==> config.mk <==
export PLATFORM = ihp-sg13g2
export DESIGN_NAME = ip4_axi_wr_mst
export DESIGN_NICKNAME = d
export VERILOG_FILES = /design/src/rtl/ip4_rtl_pkg.sv /design/src/rtl/ip4_outst_cnt.sv /design/src/rtl/ip4_axi_wr_mst.sv
export SDC_FILE = /design/constraint.sdc
export NUM_CORES = 1
export LEC_CHECK = 0
export BUFFER_PORTS_ARGS = -buffer_cell sg13g2_buf_4
export CORE_MARGIN = 22
export CORE_UTILIZATION = 34
export CTS_CLUSTER_DIAMETER = 60
export DETAILED_ROUTE_END_ITERATION = 8
export PLACE_DENSITY = 0.76
export REMOVE_ABC_BUFFERS = 1
export SLEW_MARGIN = 0
export SYNTH_ARGS = -nofsm -noshare
export SYNTH_HDL_FRONTEND = slang
export SYNTH_SLANG_ARGS = --single-unit
==> constraint.sdc <==
create_clock -name clk -period 1.1 [get_ports clk]
set_clock_uncertainty 0.15 [all_clocks]
set_input_delay 0.055 -clock clk [delete_from_list [all_inputs] [get_ports clk]]
set_output_delay 0.055 -clock clk [all_outputs]
set_load 0.01 [all_outputs]
==> src/rtl/ip4_rtl_pkg.sv <==
// Shared AXI3 constants, BRESP encodings and the write-master state type.
package ip4_rtl_pkg;
  localparam int AXI_ID_W   = 4;
  localparam int AXI_LEN_W  = 4;
  localparam int AXI_SIZE_W = 3;
  localparam int AXI_RESP_W = 2;

  localparam logic [AXI_RESP_W-1:0] BRESP_OKAY   = 2'b00;
  localparam logic [AXI_RESP_W-1:0] BRESP_EXOKAY = 2'b01;
  localparam logic [AXI_RESP_W-1:0] BRESP_SLVERR = 2'b10;
  localparam logic [AXI_RESP_W-1:0] BRESP_DECERR = 2'b11;

  typedef enum logic [1:0] {IDLE, ADDR, DATA} wr_state_e;

  // AXI size code = log2(bytes per beat).
  function automatic logic [AXI_SIZE_W-1:0] axi_size(input int data_w);
    return AXI_SIZE_W'($clog2(data_w / 8));
  endfunction
endpackage

==> src/rtl/ip4_outst_cnt.sv <==
// Counts bursts whose B response is still pending; saturates at zero on a stray response.
module ip4_outst_cnt
  import ip4_rtl_pkg::*;
#(
  parameter int MAX_OUTST = 4
) (
  input  logic       clk,
  input  logic       rst,
  input  logic       inc,
  input  logic       dec,
  output logic [3:0] cnt,
  output logic       full,
  output logic       underflow
);
  assign full      = (cnt >= 4'(MAX_OUTST));
  assign underflow = dec && (cnt == 4'd0);

  always_ff @(posedge clk or posedge rst) begin
    if (rst) begin
      cnt <= 4'd0;
    end else if (inc && !dec) begin
      cnt <= cnt + 4'd1;
    end else if (dec && !inc && (cnt != 4'd0)) begin
      cnt <= cnt - 4'd1;
    end
  end
endmodule

==> src/rtl/ip4_axi_wr_mst.sv <==
// AXI3 write master: one burst request in, AW beat then W beats out, B responses tracked.
module ip4_axi_wr_mst
  import ip4_rtl_pkg::*;
#(
  parameter int AXI_ID    = 0,
  parameter int WID_ADDR  = 32,
  parameter int WID_DATA  = 64,
  parameter int MAX_OUTST = 4
) (
  input  logic                    clk,
  input  logic                    rst,
  input  logic                    req_valid,
  output logic                    req_ready,
  input  logic [WID_ADDR-1:0]     req_addr,
  input  logic [3:0]              req_len,
  input  logic                    wd_valid,
  output logic                    wd_ready,
  input  logic [WID_DATA-1:0]     wd_data,
  input  logic [WID_DATA/8-1:0]   wd_strb,
  output logic [3:0]              awid,
  output logic [WID_ADDR-1:0]     awaddr,
  output logic [3:0]              awlen,
  output logic [2:0]              awsize,
  output logic                    awvalid,
  input  logic                    awready,
  output logic [3:0]              wid,
  output logic [WID_DATA-1:0]     wdata,
  output logic [WID_DATA/8-1:0]   wstrb,
  output logic                    wlast,
  output logic                    wvalid,
  input  logic                    wready,
  input  logic [1:0]              bresp,
  input  logic                    bvalid,
  output logic                    bready,
  output logic                    err
);
  localparam int STRB_W = WID_DATA / 8;

  wr_state_e           state, state_nxt;
  logic [WID_ADDR-1:0] addr_q;
  logic [3:0]          len_q;
  logic [3:0]          beat_q;
  logic [3:0]          outst;
  logic                outst_full;
  logic                outst_underflow;
  logic                aw_hs, w_hs, b_hs;

  assign bready = 1'b1;
  assign aw_hs  = awvalid && awready;
  assign w_hs   = wvalid && wready;
  assign b_hs   = bvalid && bready;

  assign awid   = 4'(AXI_ID);
  assign wid    = 4'(AXI_ID);
  assign awaddr = addr_q & ~WID_ADDR'(STRB_W - 1);
  assign awlen  = len_q;
  assign awsize = axi_size(WID_DATA);
  assign wdata  = wd_data;
  assign wstrb  = wd_strb;
  assign wlast  = (state == DATA) && (beat_q == len_q);

  always_comb begin
    state_nxt = state;
    req_ready = (state == IDLE) && !outst_full;
    awvalid   = 1'b0;
    wvalid    = 1'b0;
    wd_ready  = 1'b0;
    case (state)
      IDLE: if (req_valid && req_ready) state_nxt = ADDR;
      ADDR: begin
        awvalid = 1'b1;
        if (awready) state_nxt = DATA;
      end
      DATA: begin
        wvalid   = wd_valid;
        wd_ready = wready;
        if (wd_valid && wready && wlast) state_nxt = IDLE;
      end
      default: state_nxt = IDLE;
    endcase
  end

  // Address/length are cleared by reset so the AW bus reads zero while held in reset.
  always_ff @(posedge clk or posedge rst) begin
    if (rst) begin
      state  <= IDLE;
      addr_q <= '0;
      len_q  <= 4'd0;
      beat_q <= 4'd0;
      err    <= 1'b0;
    end else begin
      state <= state_nxt;
      if (req_valid && req_ready) begin
        addr_q <= req_addr;
        len_q  <= req_len;
      end
      if (aw_hs) beat_q <= 4'd0;
      else if (w_hs) beat_q <= beat_q + 4'd1;
      if (outst_underflow || (b_hs && (bresp != BRESP_OKAY))) err <= 1'b1;
    end
  end

  ip4_outst_cnt #(.MAX_OUTST(MAX_OUTST)) u_outst (
    .clk       (clk),
    .rst       (rst),
    .inc       (aw_hs),
    .dec       (b_hs),
    .cnt       (outst),
    .full      (outst_full),
    .underflow (outst_underflow)
  );
endmodule
* Word level (Yosys, flattened, before mapping)
Cells that the tools add are included.
** Cells by class
- Equality and inequality tests :: 6
- Reduce and logical (&&, ||, !) cells :: 23
- $lt $le $gt $ge :: 1
- $add $sub $neg :: 3
- Mux-type cells :: 11
** Operator list (count)
- 4-bit two-way mux :: 4
- 1-bit logical AND :: 12
- 4-bit by 1-bit adder with 4-bit output (second input constant) :: 2
- 2-bit two-way mux :: 3
- 2-bit one-hot mux with 3 select lines :: 1
- 2-bit nonzero test :: 3
- 4-bit equality test :: 1
- 4-bit by 3-bit greater-or-equal comparator with 1-bit output (second input constant) :: 1
- 4-bit logical NOT :: 1
- 2-bit by 1-bit != test with 1-bit output (second input constant) :: 2
- 4-bit nonzero test :: 1
- 4-bit by 1-bit subtractor with 4-bit output (second input constant) :: 1
- 1-bit logical NOT :: 3
- 1-bit two-way mux :: 3
- 3-bit AND reduction :: 1
- 2-bit by 1-bit equality test with 1-bit output (second input constant) :: 1
- 2-bit equality test (second input constant) :: 1
- 2-bit logical NOT :: 1
- 2-bit != test (second input constant) :: 1
- 1-bit logical OR :: 1
** Storage, ports and cells
- Register bits after elaboration :: 47
- Output and inout port bits :: 126
- Input port bits :: 117
- Logic and storage cells :: 50

* Depth between registers and ports, before layout
Gate-level depths: netlist of run 1.
- Word-level depth :: 8
- Mapped depth :: 5
- Gate-level depth less buffers :: 4

* Cells and area by module
A second synthesis of run 1 with hierarchy kept.
** Unflattened totals
- Cell total of the unflattened synthesis :: 237
- Area total of the unflattened synthesis :: 4256.5 µm²
** By module, submodules not included
- ip4_axi_wr_mst :: sequential area each 1959.6 µm², instances 1, cells each 203, area an instance 3746.7 µm²
- ip4_outst_cnt :: sequential area each 196.0 µm², instances 1, cells each 34, area an instance 509.8 µm²

* Least setup slack after synthesis of run 1
No wires, ideal clock.
- Path type :: register -> register
- Start point :: register u_outst.cnt[3]
- End point :: register addr_q[10]
- Buffers on the path :: 2
- Stages on the path, launching flop included :: 6
- Required time :: 0.832 ns
- Slack :: 0.019 ns
- Arrival time :: 0.813 ns
- Path through :: dfrbpq_1 nor4_2 nand2_2 buf_8 buf_16 mux2_1
** Between the ends
- Longest elaborated chain between the ends :: 4
** RTL lines
- start, declared :: RTL line ip4_outst_cnt.sv:11 : output logic [3:0] cnt,
- start signal, assigned :: RTL line ip4_outst_cnt.sv:22 : cnt <= cnt + 4'd1;
- start signal, assigned :: RTL line ip4_outst_cnt.sv:24 : cnt <= cnt - 4'd1;
- 4-bit by 3-bit greater-or-equal comparator with 1-bit output :: RTL line ip4_outst_cnt.sv:15 : assign full = (cnt >= 4'(MAX_OUTST));
- 1-bit logical NOT :: RTL line ip4_axi_wr_mst.sv:64 : req_ready = (state == IDLE) && !outst_full;
- 1-bit logical AND :: RTL line ip4_axi_wr_mst.sv:64
- named net req_ready :: RTL line ip4_axi_wr_mst.sv:13 : output logic req_ready,
- 1-bit logical AND :: RTL line ip4_axi_wr_mst.sv:93 : if (req_valid && req_ready) begin
- end signal, assigned :: RTL line ip4_axi_wr_mst.sv:94 : addr_q <= req_addr;
- end, declared :: RTL line ip4_axi_wr_mst.sv:40 : logic [WID_ADDR-1:0] addr_q;
The timed path passes the listed nets, and every way through them passes these cells.
A chain may end at the register's enable or synchronous reset.

* Worst setup path in the final report of run 1
- Start point :: register state[1]
- End point :: register u_outst.cnt[2]
** Between the ends
- Longest elaborated chain between the ends :: 7
** RTL lines
- start, declared :: RTL line ip4_axi_wr_mst.sv:39 : wr_state_e state, state_nxt;
- start signal, assigned :: RTL line ip4_axi_wr_mst.sv:92 : state <= state_nxt;
- 2-bit by 1-bit equality test with 1-bit output * :: RTL line ip4_axi_wr_mst.sv:68 : case (state)
- 1-bit two-way mux * :: RTL line ip4_axi_wr_mst.sv:68
- 1-bit logical AND * :: RTL line ip4_axi_wr_mst.sv:49 : assign aw_hs = awvalid && awready;
- 1-bit logical NOT :: RTL line ip4_outst_cnt.sv:23 : end else if (dec && !inc && (cnt != 4'd0)) begin
- 1-bit logical AND (2 in series) :: RTL line ip4_outst_cnt.sv:23
- 2-bit nonzero test (no source line)
Mark *: on every way between the ends. The rest lies on a longest branch, timed or not.

==> run_results.csv, run 1 <==
group,metric,value,unit
cts,clock_latency,0.23,ns
floorplan,die_area,24300,µm²
route,vias,2195,
cts,tritoncts,"built",
timing,clock.fmax,876,MHz
timing,min_period_over_period,104,%
cts,cts_made_buffers,9,
synth,yosys.area.top_type,"dfrbpq_1",
worst_setup_path,path_delay_family,"simple AND/OR/NAND/NOR gates",
floorplan,start_util,34.8,%
place,hpwl,11900,µm
timing,drv_fanout,0,
run_status,violations,"setup timing",
route,detail_route.wl_per_cell,47.6,µm
timing,finalHoldViolations,0,
worst_setup_path,cpPeakStageDelay,0.20,ns
route,finalWirelength,19400,µm
floorplan,ioPinCount,243,
global_route,grt_use_total,10.4,%
route,antenna_left,0,
cts,clockBufferDepth,2,
timing,max_slew.worst_pin.slew,0.243,ns
synth,synthSimpleGateAreaFrac,10.3,%
cts,cts.sinks,44,
synth,synthTopCellsByArea,"dfrbpq_1, buf_1, mux2_1",
cts,clkTransAtPathRegs,0.04,ns
layout,multi_input_area,1260,µm²
synth,syn_inst,235,
synth,synth_seq_cells,44,
worst_setup_path,cp-start-kind,"flop",
power,seqPwrFrac,49.7,%
layout,utilization,60.1,%
power,swShare,24.1,%
worst_setup_path,worst-endpoint-arrival,1.10,ns
route,first_pass_iters,4,
power,power_leakage,0.389,µW
synth,synthMuxAreaShare,14.3,%
synth,syn_area,4250,µm²
power,combinationalPowerShare,40.7,%
synth,ys.flop_type,"dfrbpq_1",
global_route,grt_pass1_wl,24900,µm
worst_setup_path,path_class,"flop to flop",
floorplan,dieWidth,156,µm
global_route,grt_max_degree,9,
synth,synth_common_cells,"buf_1, dfrbpq_1, mux2_1, and2_1, xnor2_1",
synth,syn_avg_cell_area,18.1,µm²
global_route,antenna_found_initial,0,
power,clock_power_share,9.6,%
synth,synth-xor-area-share,2.74,%
power,p_sw,1690,µW
timing,setup_viol,18,
synth,synth_compound_area_share,2.26,%
worst_setup_path,end_kind,"flop",
worst_setup_path,worstPathRequired,1.05,ns
timing,period_minus_slack,1.14,ns
place,routabilityCongestion,0.558,
power,p_per_area,958,nW/µm²
floorplan,core_area,12200,µm²
worst_setup_path,crit_buf_inv,2,
global_route,first_global_vias,2449,
layout,seqCellArea,2170,µm²
synth,post-synth-top-count-cell,"buf_1",
floorplan,die_h,156,µm
run_status,outcome,"finished with violations",
floorplan,taps,0,
layout,drive_gt1_share,32.4,%
worst_setup_path,slowest_stage,"dfrbpq_2",
timing,setup_slack,-0.0414,ns
timing,tns,-0.190,ns
power,p_int,5330,µW
worst_setup_path,crit_fanout,5,
synth,synth_top_area_share,50.8,%
layout,syn2layout_area_growth,72.8,%
timing,grt_setup_unrepaired,"true",
timing,maxSlewViolCount,0,
cts,cts-root-buf,"buf_4",
power,ir_drop,0.00983,V
route,vias_per_cell,5.39,
synth,yosysUniqueCellTypes,29,
place,portBuffers,80,
layout,fillers,604,
cts,htreeDepth,3,
worst_setup_path,worstPathCellList,"buf_1 > nand3b_1 > buf_1 > nor3_2 > nand3b_1 > nand4_1",
layout,fin_nets,522,
min_path,hp-class,"input port to flop",
job,max_cap_viol_count,0,
route,drc_errors,0,
layout,n_antenna_cell,0,
route,drt-initial-drc-count,96,
synth,yosysWarningCount,1,
floorplan,num_rows,29,
global_route,grt_overflow,0,
synth,seq_area_frac_synth,50.8,%
timing,maxSlewHeadroom,90.3,%
synth,synth_comb_area_leader,"buffers and inverters",
==> cell type report <==
type	instances	share of cell area (%)
Timing Repair Buffer	238	49.4
Inverter	3	0.223
Clock buffer	9	1.78
Clock inverter	4	0.297
Tie cell	15	1.48
Multi-Input combinational cell	94	17.2
Sequential cell	44	29.6
==> cells in the final DEF, fill, tap and decap left out, types with 5 or more instances in the layout <==
cell,count
nand4_1,6
buf_4,88
and2_1,8
tielo,12
dfrbpq_1,34
dfrbpq_2,10
nand3_1,5
dlygate4sd3_1,111
mux2_1,29
buf_1,24
buf_8,14
xnor2_1,8
inv_1,7
buf_2,8
nand2_1,6
==> what timing repair did <==
item,CTS,global route
hold buffers,101,10
setup buffers,10,12
setup endpoints to repair,21,41
resized for setup,19,16
hold endpoints to repair,114,9
pin swaps,5,10
==> path summary, 6_finish.rpt <==
check	start	endpoint	slack [ns]	cells past startpoint
max reg2reg	state[1]$_DFFE_PP0P_	u_outst.cnt[2]$_DFFE_PP0P_	-0.04	6
max in group asynchronous	rst	addr_q[25]$_DFFE_PP0P_	0.48	4
min in group asynchronous	rst	addr_q[23]$_DFFE_PP0P_	0.08	2
min reg2reg	err$_DFFE_PP0P_	err$_DFFE_PP0P_	0.14	1
max	state[1]$_DFFE_PP0P_	u_outst.cnt[2]$_DFFE_PP0P_	-0.04	6
min	req_valid	state[0]$_DFFE_PP0P_	0.04	5
==> registers in the layout, summed over array words and instances, names as in the netlist <==
| name | flops |
|---|---|
| addr_q | 29 |
| awlen | 4 |
| beat_q | 4 |
| u_outst.cnt | 4 |
| state | 2 |
| err | 1 |
==> kinds of logic after synthesis <==
group	after synthesis
compound gates	9
xor+xnor	8
buf+inv	95
flops	44
mux	33
other cells	2
simple gates	44
==> routing by layer <==
metal	wire (µm)	track usage, %	up-vias
Metal1	-	-	1057
Metal2	10300	24.6	1076
Metal3	8170	15.3	52
Metal4	589	0.382	10
Metal5	285	2.26	-
==> worst min-delay path: stages <==
cell and delay (ns):
buf_4 0.06, nand2_2 0.06, buf_2 0.09, buf_8 0.08, nand2_1 0.04
==> metrics by stage <==
stage	std cells	power (µW)	hold WS, ns	setup slack (ns)	cell area [µm²]
after floorplan	156	4420	-0.0400	-0.313	3530
after global placement	262	5610	-0.0399	0.0380	5000
after detailed placement	262	5690	-0.0399	-0.0270	5000
after CTS	386	6870	-0.0605	-0.0544	7010
after global routing	407	7340	0.0178	-0.119	7340
final	407	7030	0.0352	-0.0414	7340
==> power by group through the flow <==
stage	logic, µW	registers [µW]	clock network (µW)
finish	2860	3490	677
floorplan	866	3550	0
global placement	2140	3470	0
global route	3040	3550	752
CTS	2680	3490	694
detailed placement	2190	3500	0
Note: power is estimated with default switching activity, not from simulation.
==> run 2: changes to the inputs <==
Settings changed: BUFFER_PORTS_ARGS -buffer_cell sg13g2_buf_4 to -buffer_cell sg13g2_buf_2.
==> run 2 against run 1 <==
Compared with the run above:
- the flow still finishes with violations (setup timing)
- power fell by 6.9%
- worst hold slack got worse by 0.021 ns
- utilization down 4.7 points
- die area is the same
==> run_results.csv, run 2 (synthesized netlist as in run 1, its figures left out) <==
group,metric,value,unit
run_status,outcome,"finished with violations",
run_status,violations,"setup timing",
layout,largest-register,"addr_q",
power,power_leakage,0.410,µW
cts,clock_latency,0.23,ns
route,detail_route.wl_per_cell,46.0,µm
layout,drive_gt1_share,31.0,%
timing,setup_viol,25,
worst_setup_path,crit_fanout,8,
place,placedCellCount,258,
timing,drv_fanout,0,
route,wl_metal2,9690,µm
route,drt-initial-drc-count,100,
power,combinationalPowerShare,37.4,%
power,seqPwrFrac,52.6,%
layout,syn2layout_area_growth,59.4,%
global_route,antenna_found_initial,0,
layout,stdcell_count,403,
route,finalWirelength,18600,µm
route,antenna_left,0,
place,dpl_worst_slack,0.00145,ns
floorplan,taps,0,
floorplan,ioPinCount,243,
layout,fillers,634,
timing,period_minus_slack,1.12,ns
global_route,grt_max_degree,9,
cts,htreeDepth,3,
power,p_sw,1590,µW
power,p_per_area,966,nW/µm²
floorplan,core_area,12200,µm²
route,first_pass_iters,4,
cts,cts-root-buf,"buf_4",
global_route,grt_overflow,0,
floorplan,die_area,24300,µm²
layout,largest_reg_flops,29,
timing,finalHoldViolations,0,
route,dr_wl_metal4,550,µm
cts,cts_made_buffers,9,
timing,hold_ws,0.0142,ns
cts,clkTransAtPathRegs,0.05,ns
worst_setup_path,path_class,"flop to flop",
worst_setup_path,end_kind,"flop",
worst_setup_path,worst-endpoint-arrival,1.08,ns
layout,final_common_cell,"dlygate4sd3_1",
timing,setup_slack,-0.0218,ns
layout,layout_common_cells,"dlygate4sd3_1, buf_2, dfrbpq_1",
floorplan,die_h,156,µm
layout,fin_nets,518,
global_route,grt_pass1_wl,23400,µm
timing,max_slew.worst_pin.slew,0.223,ns
power,ir_drop,0.0123,V
cts,tritoncts,"built",
job,max_cap_viol_count,0,
global_route,grt_use_total,9.79,%
route,vias,2146,
global_route,first_global_vias,2327,
route,vias_per_cell,5.33,
worst_setup_path,cp-start-kind,"flop",
timing,maxSlewViolCount,0,
min_path,hp-class,"input port to flop",
floorplan,num_rows,29,
place,routabilityCongestion,0.558,
power,clock_power_share,10.0,%
worst_setup_path,worstPathRequired,1.06,ns
place,hpwl,11300,µm
route,drc_errors,0,
timing,grt_setup_unrepaired,"true",
power,swShare,24.3,%
floorplan,start_util,34.8,%
route,dr_wl_metal3,7930,µm
timing,min_period_over_period,102,%
floorplan,dieWidth,156,µm
timing,clock.fmax,891,MHz
power,finalPower,6540,µW
cts,cts.sinks,44,
place,portBuffers,80,
layout,utilization,55.4,%
timing,maxSlewHeadroom,91.1,%
cts,clockBufferDepth,2,
layout,n_antenna_cell,0,
power,p_int,4950,µW
==> run 2: changes by cell type in the layout (fill, tap and decap cells not counted), moves of 3 or more <==
cell | before | now
buf_2 | 8 | 87
buf_8 | 14 | 4
buf_4 | 88 | 11
buf_1 | 24 | 27
==> run 2: layout make-up <==
type                    count  area (µm²)  area share (%)
clock buffers               9         131            1.93
clock inverters             4        21.8           0.322
inverters                   3        18.1           0.268
multi-input cells          94        1260            18.6
flip-flops and latches     44        2170            32.1
tie cells                  15         109            1.61
repair buffers            234        3060            45.2
==> run 2: power by group through the flow <==
| stage | clock network [µW] | registers, µW | logic [µW] |
|---|---|---|---|
| 2_1_floorplan | 0 | 3550 | 866 |
| 3_3_place_gp | 0 | 3430 | 1850 |
| 3_5_place_dp | 0 | 3460 | 1880 |
| 4_1_cts | 676 | 3450 | 2300 |
| 5_1_grt | 730 | 3500 | 2620 |
| 6_report | 653 | 3440 | 2450 |
==> run 2: metrics by stage <==
step	area, µm²	setup TNS, ns
after detailed placement	4530	0
after floorplan	3530	-13.09
after CTS	6470	-0.0329
after global placement	4530	0
after global routing	6770	-1.92
final	6770	-0.214
==> run 2: routing by layer <==
| layer | part of all wire, % | vias up | GRT usage, % |
|---|---|---|---|
| Metal5 | 2.1 | - | 2.33 |
| Metal2 | 52 | 1028 | 21.8 |
| Metal3 | 43 | 48 | 15.1 |
| Metal1 | - | 1054 | - |
| Metal4 | 3.0 | 16 | 0.459 |
==> run 2: worst max-delay path, cell delays in order (launching register included) <==
cell	delay, ns
dfrbpq_2	0.20
nor4_2	0.18
nand2_2	0.13
buf_8	0.12
buf_16	0.08
mux2_1	0.13
==> run 2: final timing paths <==
| check | cells past startpoint | startpoint | slack [ns] | endpoint |
|---|---|---|---|---|
| worst max-delay path | 5 | state[0]$_DFFE_PP0P_ | -0.02 | addr_q[15]$_DFFE_PP0P_ |
| worst min-delay path | 4 | req_valid | 0.01 | state[0]$_DFFE_PP0P_ |
| worst min register to register | 1 | err$_DFFE_PP0P_ | 0.14 | err$_DFFE_PP0P_ |
| min in group asynchronous | 2 | rst | 0.04 | addr_q[5]$_DFFE_PP0P_ |
| max in group asynchronous | 3 | rst | 0.47 | awlen[2]$_DFFE_PP0P_ |
| worst max register to register | 5 | state[0]$_DFFE_PP0P_ | -0.02 | addr_q[15]$_DFFE_PP0P_ |
==> run 2: repair_timing <==
action / CTS / global route
setup endpoints to repair: 18 / 42
hold endpoints to repair: 112 / 9
hold buffers: 101 / 10
gates resized for setup: 14 / 9
setup buffers: 10 / 11
pin swaps: 4 / 12
==> run 3: changes to the inputs <==
Settings changed: CELL_PAD_IN_SITES_DETAIL_PLACEMENT from default to 1, CELL_PAD_IN_SITES_GLOBAL_PLACEMENT from default to 1, CORE_UTILIZATION 34 to 25, PLACE_DENSITY 0.76 to 0.78.
==> run 3 against run 2 <==
Compared with the run above:
- the flow still finishes with violations (setup timing)
- power is 0.98% higher
- non-clock buffer count fell by 7
- final cell count shrank 1.7%
- maximum frequency grew 0.90%
- worst setup slack better by 0.010 ns
- first-iteration DRC count down 8.0%
- clock power grew 2%
- clock-buffer cell count unchanged
- sequential share of layout area is 0.14 points lower
- die area is 25% higher
- critical endpoint is now wlast
==> run_results.csv, run 3 (synthesized netlist as in run 1, its figures left out) <==
group,metric,value,unit
power,ir_drop,0.00699,V
layout,largest-register,"addr_q",
power,power_leakage,0.656,µW
timing,grt_setup_unrepaired,"true",
floorplan,start_util,25.4,%
floorplan,num_rows,34,
route,drc_errors,0,
floorplan,dieWidth,174,µm
worst_setup_path,regToRegEndpoint,"addr_q[27]$_DFFE_PP0P_",
route,detail_route.wl_per_cell,49.2,µm
timing,maxSlewHeadroom,91.1,%
job,max_cap_viol_count,0,
layout,fillers,1135,
route,vias,2147,
global_route,grt_max_degree,9,
route,first_pass_iters,5,
global_route,grt_use_total,8.22,%
worst_setup_path,path_class,"flop to primary output",
floorplan,die_area,30400,µm²
run_status,outcome,"finished with violations",
place,portBuffers,80,
layout,largest_reg_flops,29,
worst_setup_path,reg2reg_depth,5,
global_route,antenna_found_initial,0,
cts,clock_latency,0.23,ns
layout,layout_common_cells,"dlygate4sd3_1, buf_2, dfrbpq_1",
place,dpl_worst_slack,-0.0727,ns
power,p_per_area,973,nW/µm²
route,vias_per_cell,5.42,
worst_setup_path,worst-endpoint-arrival,0.91,ns
place,routabilityCongestion,0.548,
worst_setup_path,rr_startpoint,"state[0]$_DFFE_PP0P_",
floorplan,die_h,174,µm
worst_setup_path,end_kind,"primary output",
floorplan,ioPinCount,243,
layout,n_antenna_cell,0,
worst_setup_path,cp-start-kind,"flop",
timing,clock.fmax,899,MHz
place,placed_area,4520,µm²
route,antenna_left,0,
timing,hold_ws,0.0125,ns
layout,utilization,40.6,%
floorplan,taps,0,
layout,fin_nets,511,
cts,htreeDepth,3,
layout,final_common_cell,"dlygate4sd3_1",
timing,setup_viol,1,
worst_setup_path,crit_path_end,"wlast",
global_route,grt_pass1_wl,25100,µm
layout,syn2layout_area_growth,59.8,%
timing,maxSlewViolCount,0,
timing,period_minus_slack,1.11,ns
timing,setup_slack,-0.0118,ns
cts,clockBufferDepth,2,
route,finalWirelength,19500,µm
timing,tns,-0.0118,ns
worst_setup_path,startpoint,"awlen[0]$_DFFE_PP0P_",
timing,finalHoldViolations,0,
min_path,hp-class,"input port to async pin",
timing,max_slew.worst_pin.slew,0.224,ns
route,drt-initial-drc-count,92,
worst_setup_path,worstPathRequired,0.89,ns
floorplan,core_area,16700,µm²
global_route,grt_overflow,0,
cts,cts-root-buf,"buf_4",
layout,design_area,6790,µm²
global_route,first_global_vias,2364,
layout,drive_gt1_share,31.8,%
worst_setup_path,r2r_slack,0.02,ns
cts,cts_made_buffers,9,
worst_setup_path,crit_fanout,3,
timing,drv_fanout,0,
cts,clkTransAtPathRegs,0.04,ns
cts,cts.sinks,44,
run_status,violations,"setup timing",
place,hpwl,12300,µm
cts,tritoncts,"built",
timing,min_period_over_period,101,%
run 3: metrics by stage:
stage | std cells | total power, µW
2_1_floorplan | 156 | 4420
3_3_place_gp | 260 | 5290
3_5_place_dp | 261 | 5360
4_1_cts | 378 | 6380
5_1_grt | 396 | 6930
6_report | 396 | 6600
run 3: cell type report:
type	count	area (µm²)	share of cell area, %
Sequential cell	44	2170	32.0
Inverter	3	16.3	0.241
Tie cell	15	109	1.60
Clock buffer	9	131	1.93
Multi-Input combinational cell	94	1260	18.6
Clock inverter	4	21.8	0.321
Timing Repair Buffer	227	3070	45.3
run 3: timing repair:
item | 4_1_cts | 5_1_grt
pin swaps | 2 | 15
setup endpoints to repair | 36 | 42
hold endpoints to repair | 112 | 10
resized for setup | 5 | 25
setup buffers | 4 | 7
hold buffers | 101 | 11
run 3: worst min path at each step:
stage	start	to	slack (ns)	cells past startpoint
after global routing	rst	addr_q[23]$_DFFE_PP0P_	0.03	2
final	rst	addr_q[23]$_DFFE_PP0P_	0.01	2
after CTS	req_valid	state[0]$_DFFE_PP0P_	-0.08	4
after detailed placement	wd_data[16]	wdata[16]	-0.04	0
after floorplan	wd_data[0]	wdata[0]	-0.04	0
after global placement	wd_data[16]	wdata[16]	-0.04	0
run 3: worst max-delay path, stage by stage, from the launching register on:
cell and delay, ns:
dfrbpq_2 0.21, xnor2_1 0.09, nand4_1 0.17, nor2_1 0.10, buf_2 0.11
run 3: metal layers:
| layer | global-route usage [%] | vias to the layer above | wire, µm |
|---|---|---|---|
| Metal1 | - | 1036 | - |
| Metal2 | 19.7 | 1063 | 10800 |
| Metal3 | 12.9 | 42 | 8250 |
| Metal4 | 0.179 | 6 | 307 |
| Metal5 | 0.840 | - | 130 |
run 3: where the power goes:
group	internal, µW	switching [µW]
clock network	311	352
registers	3180	269
logic	1480	1010
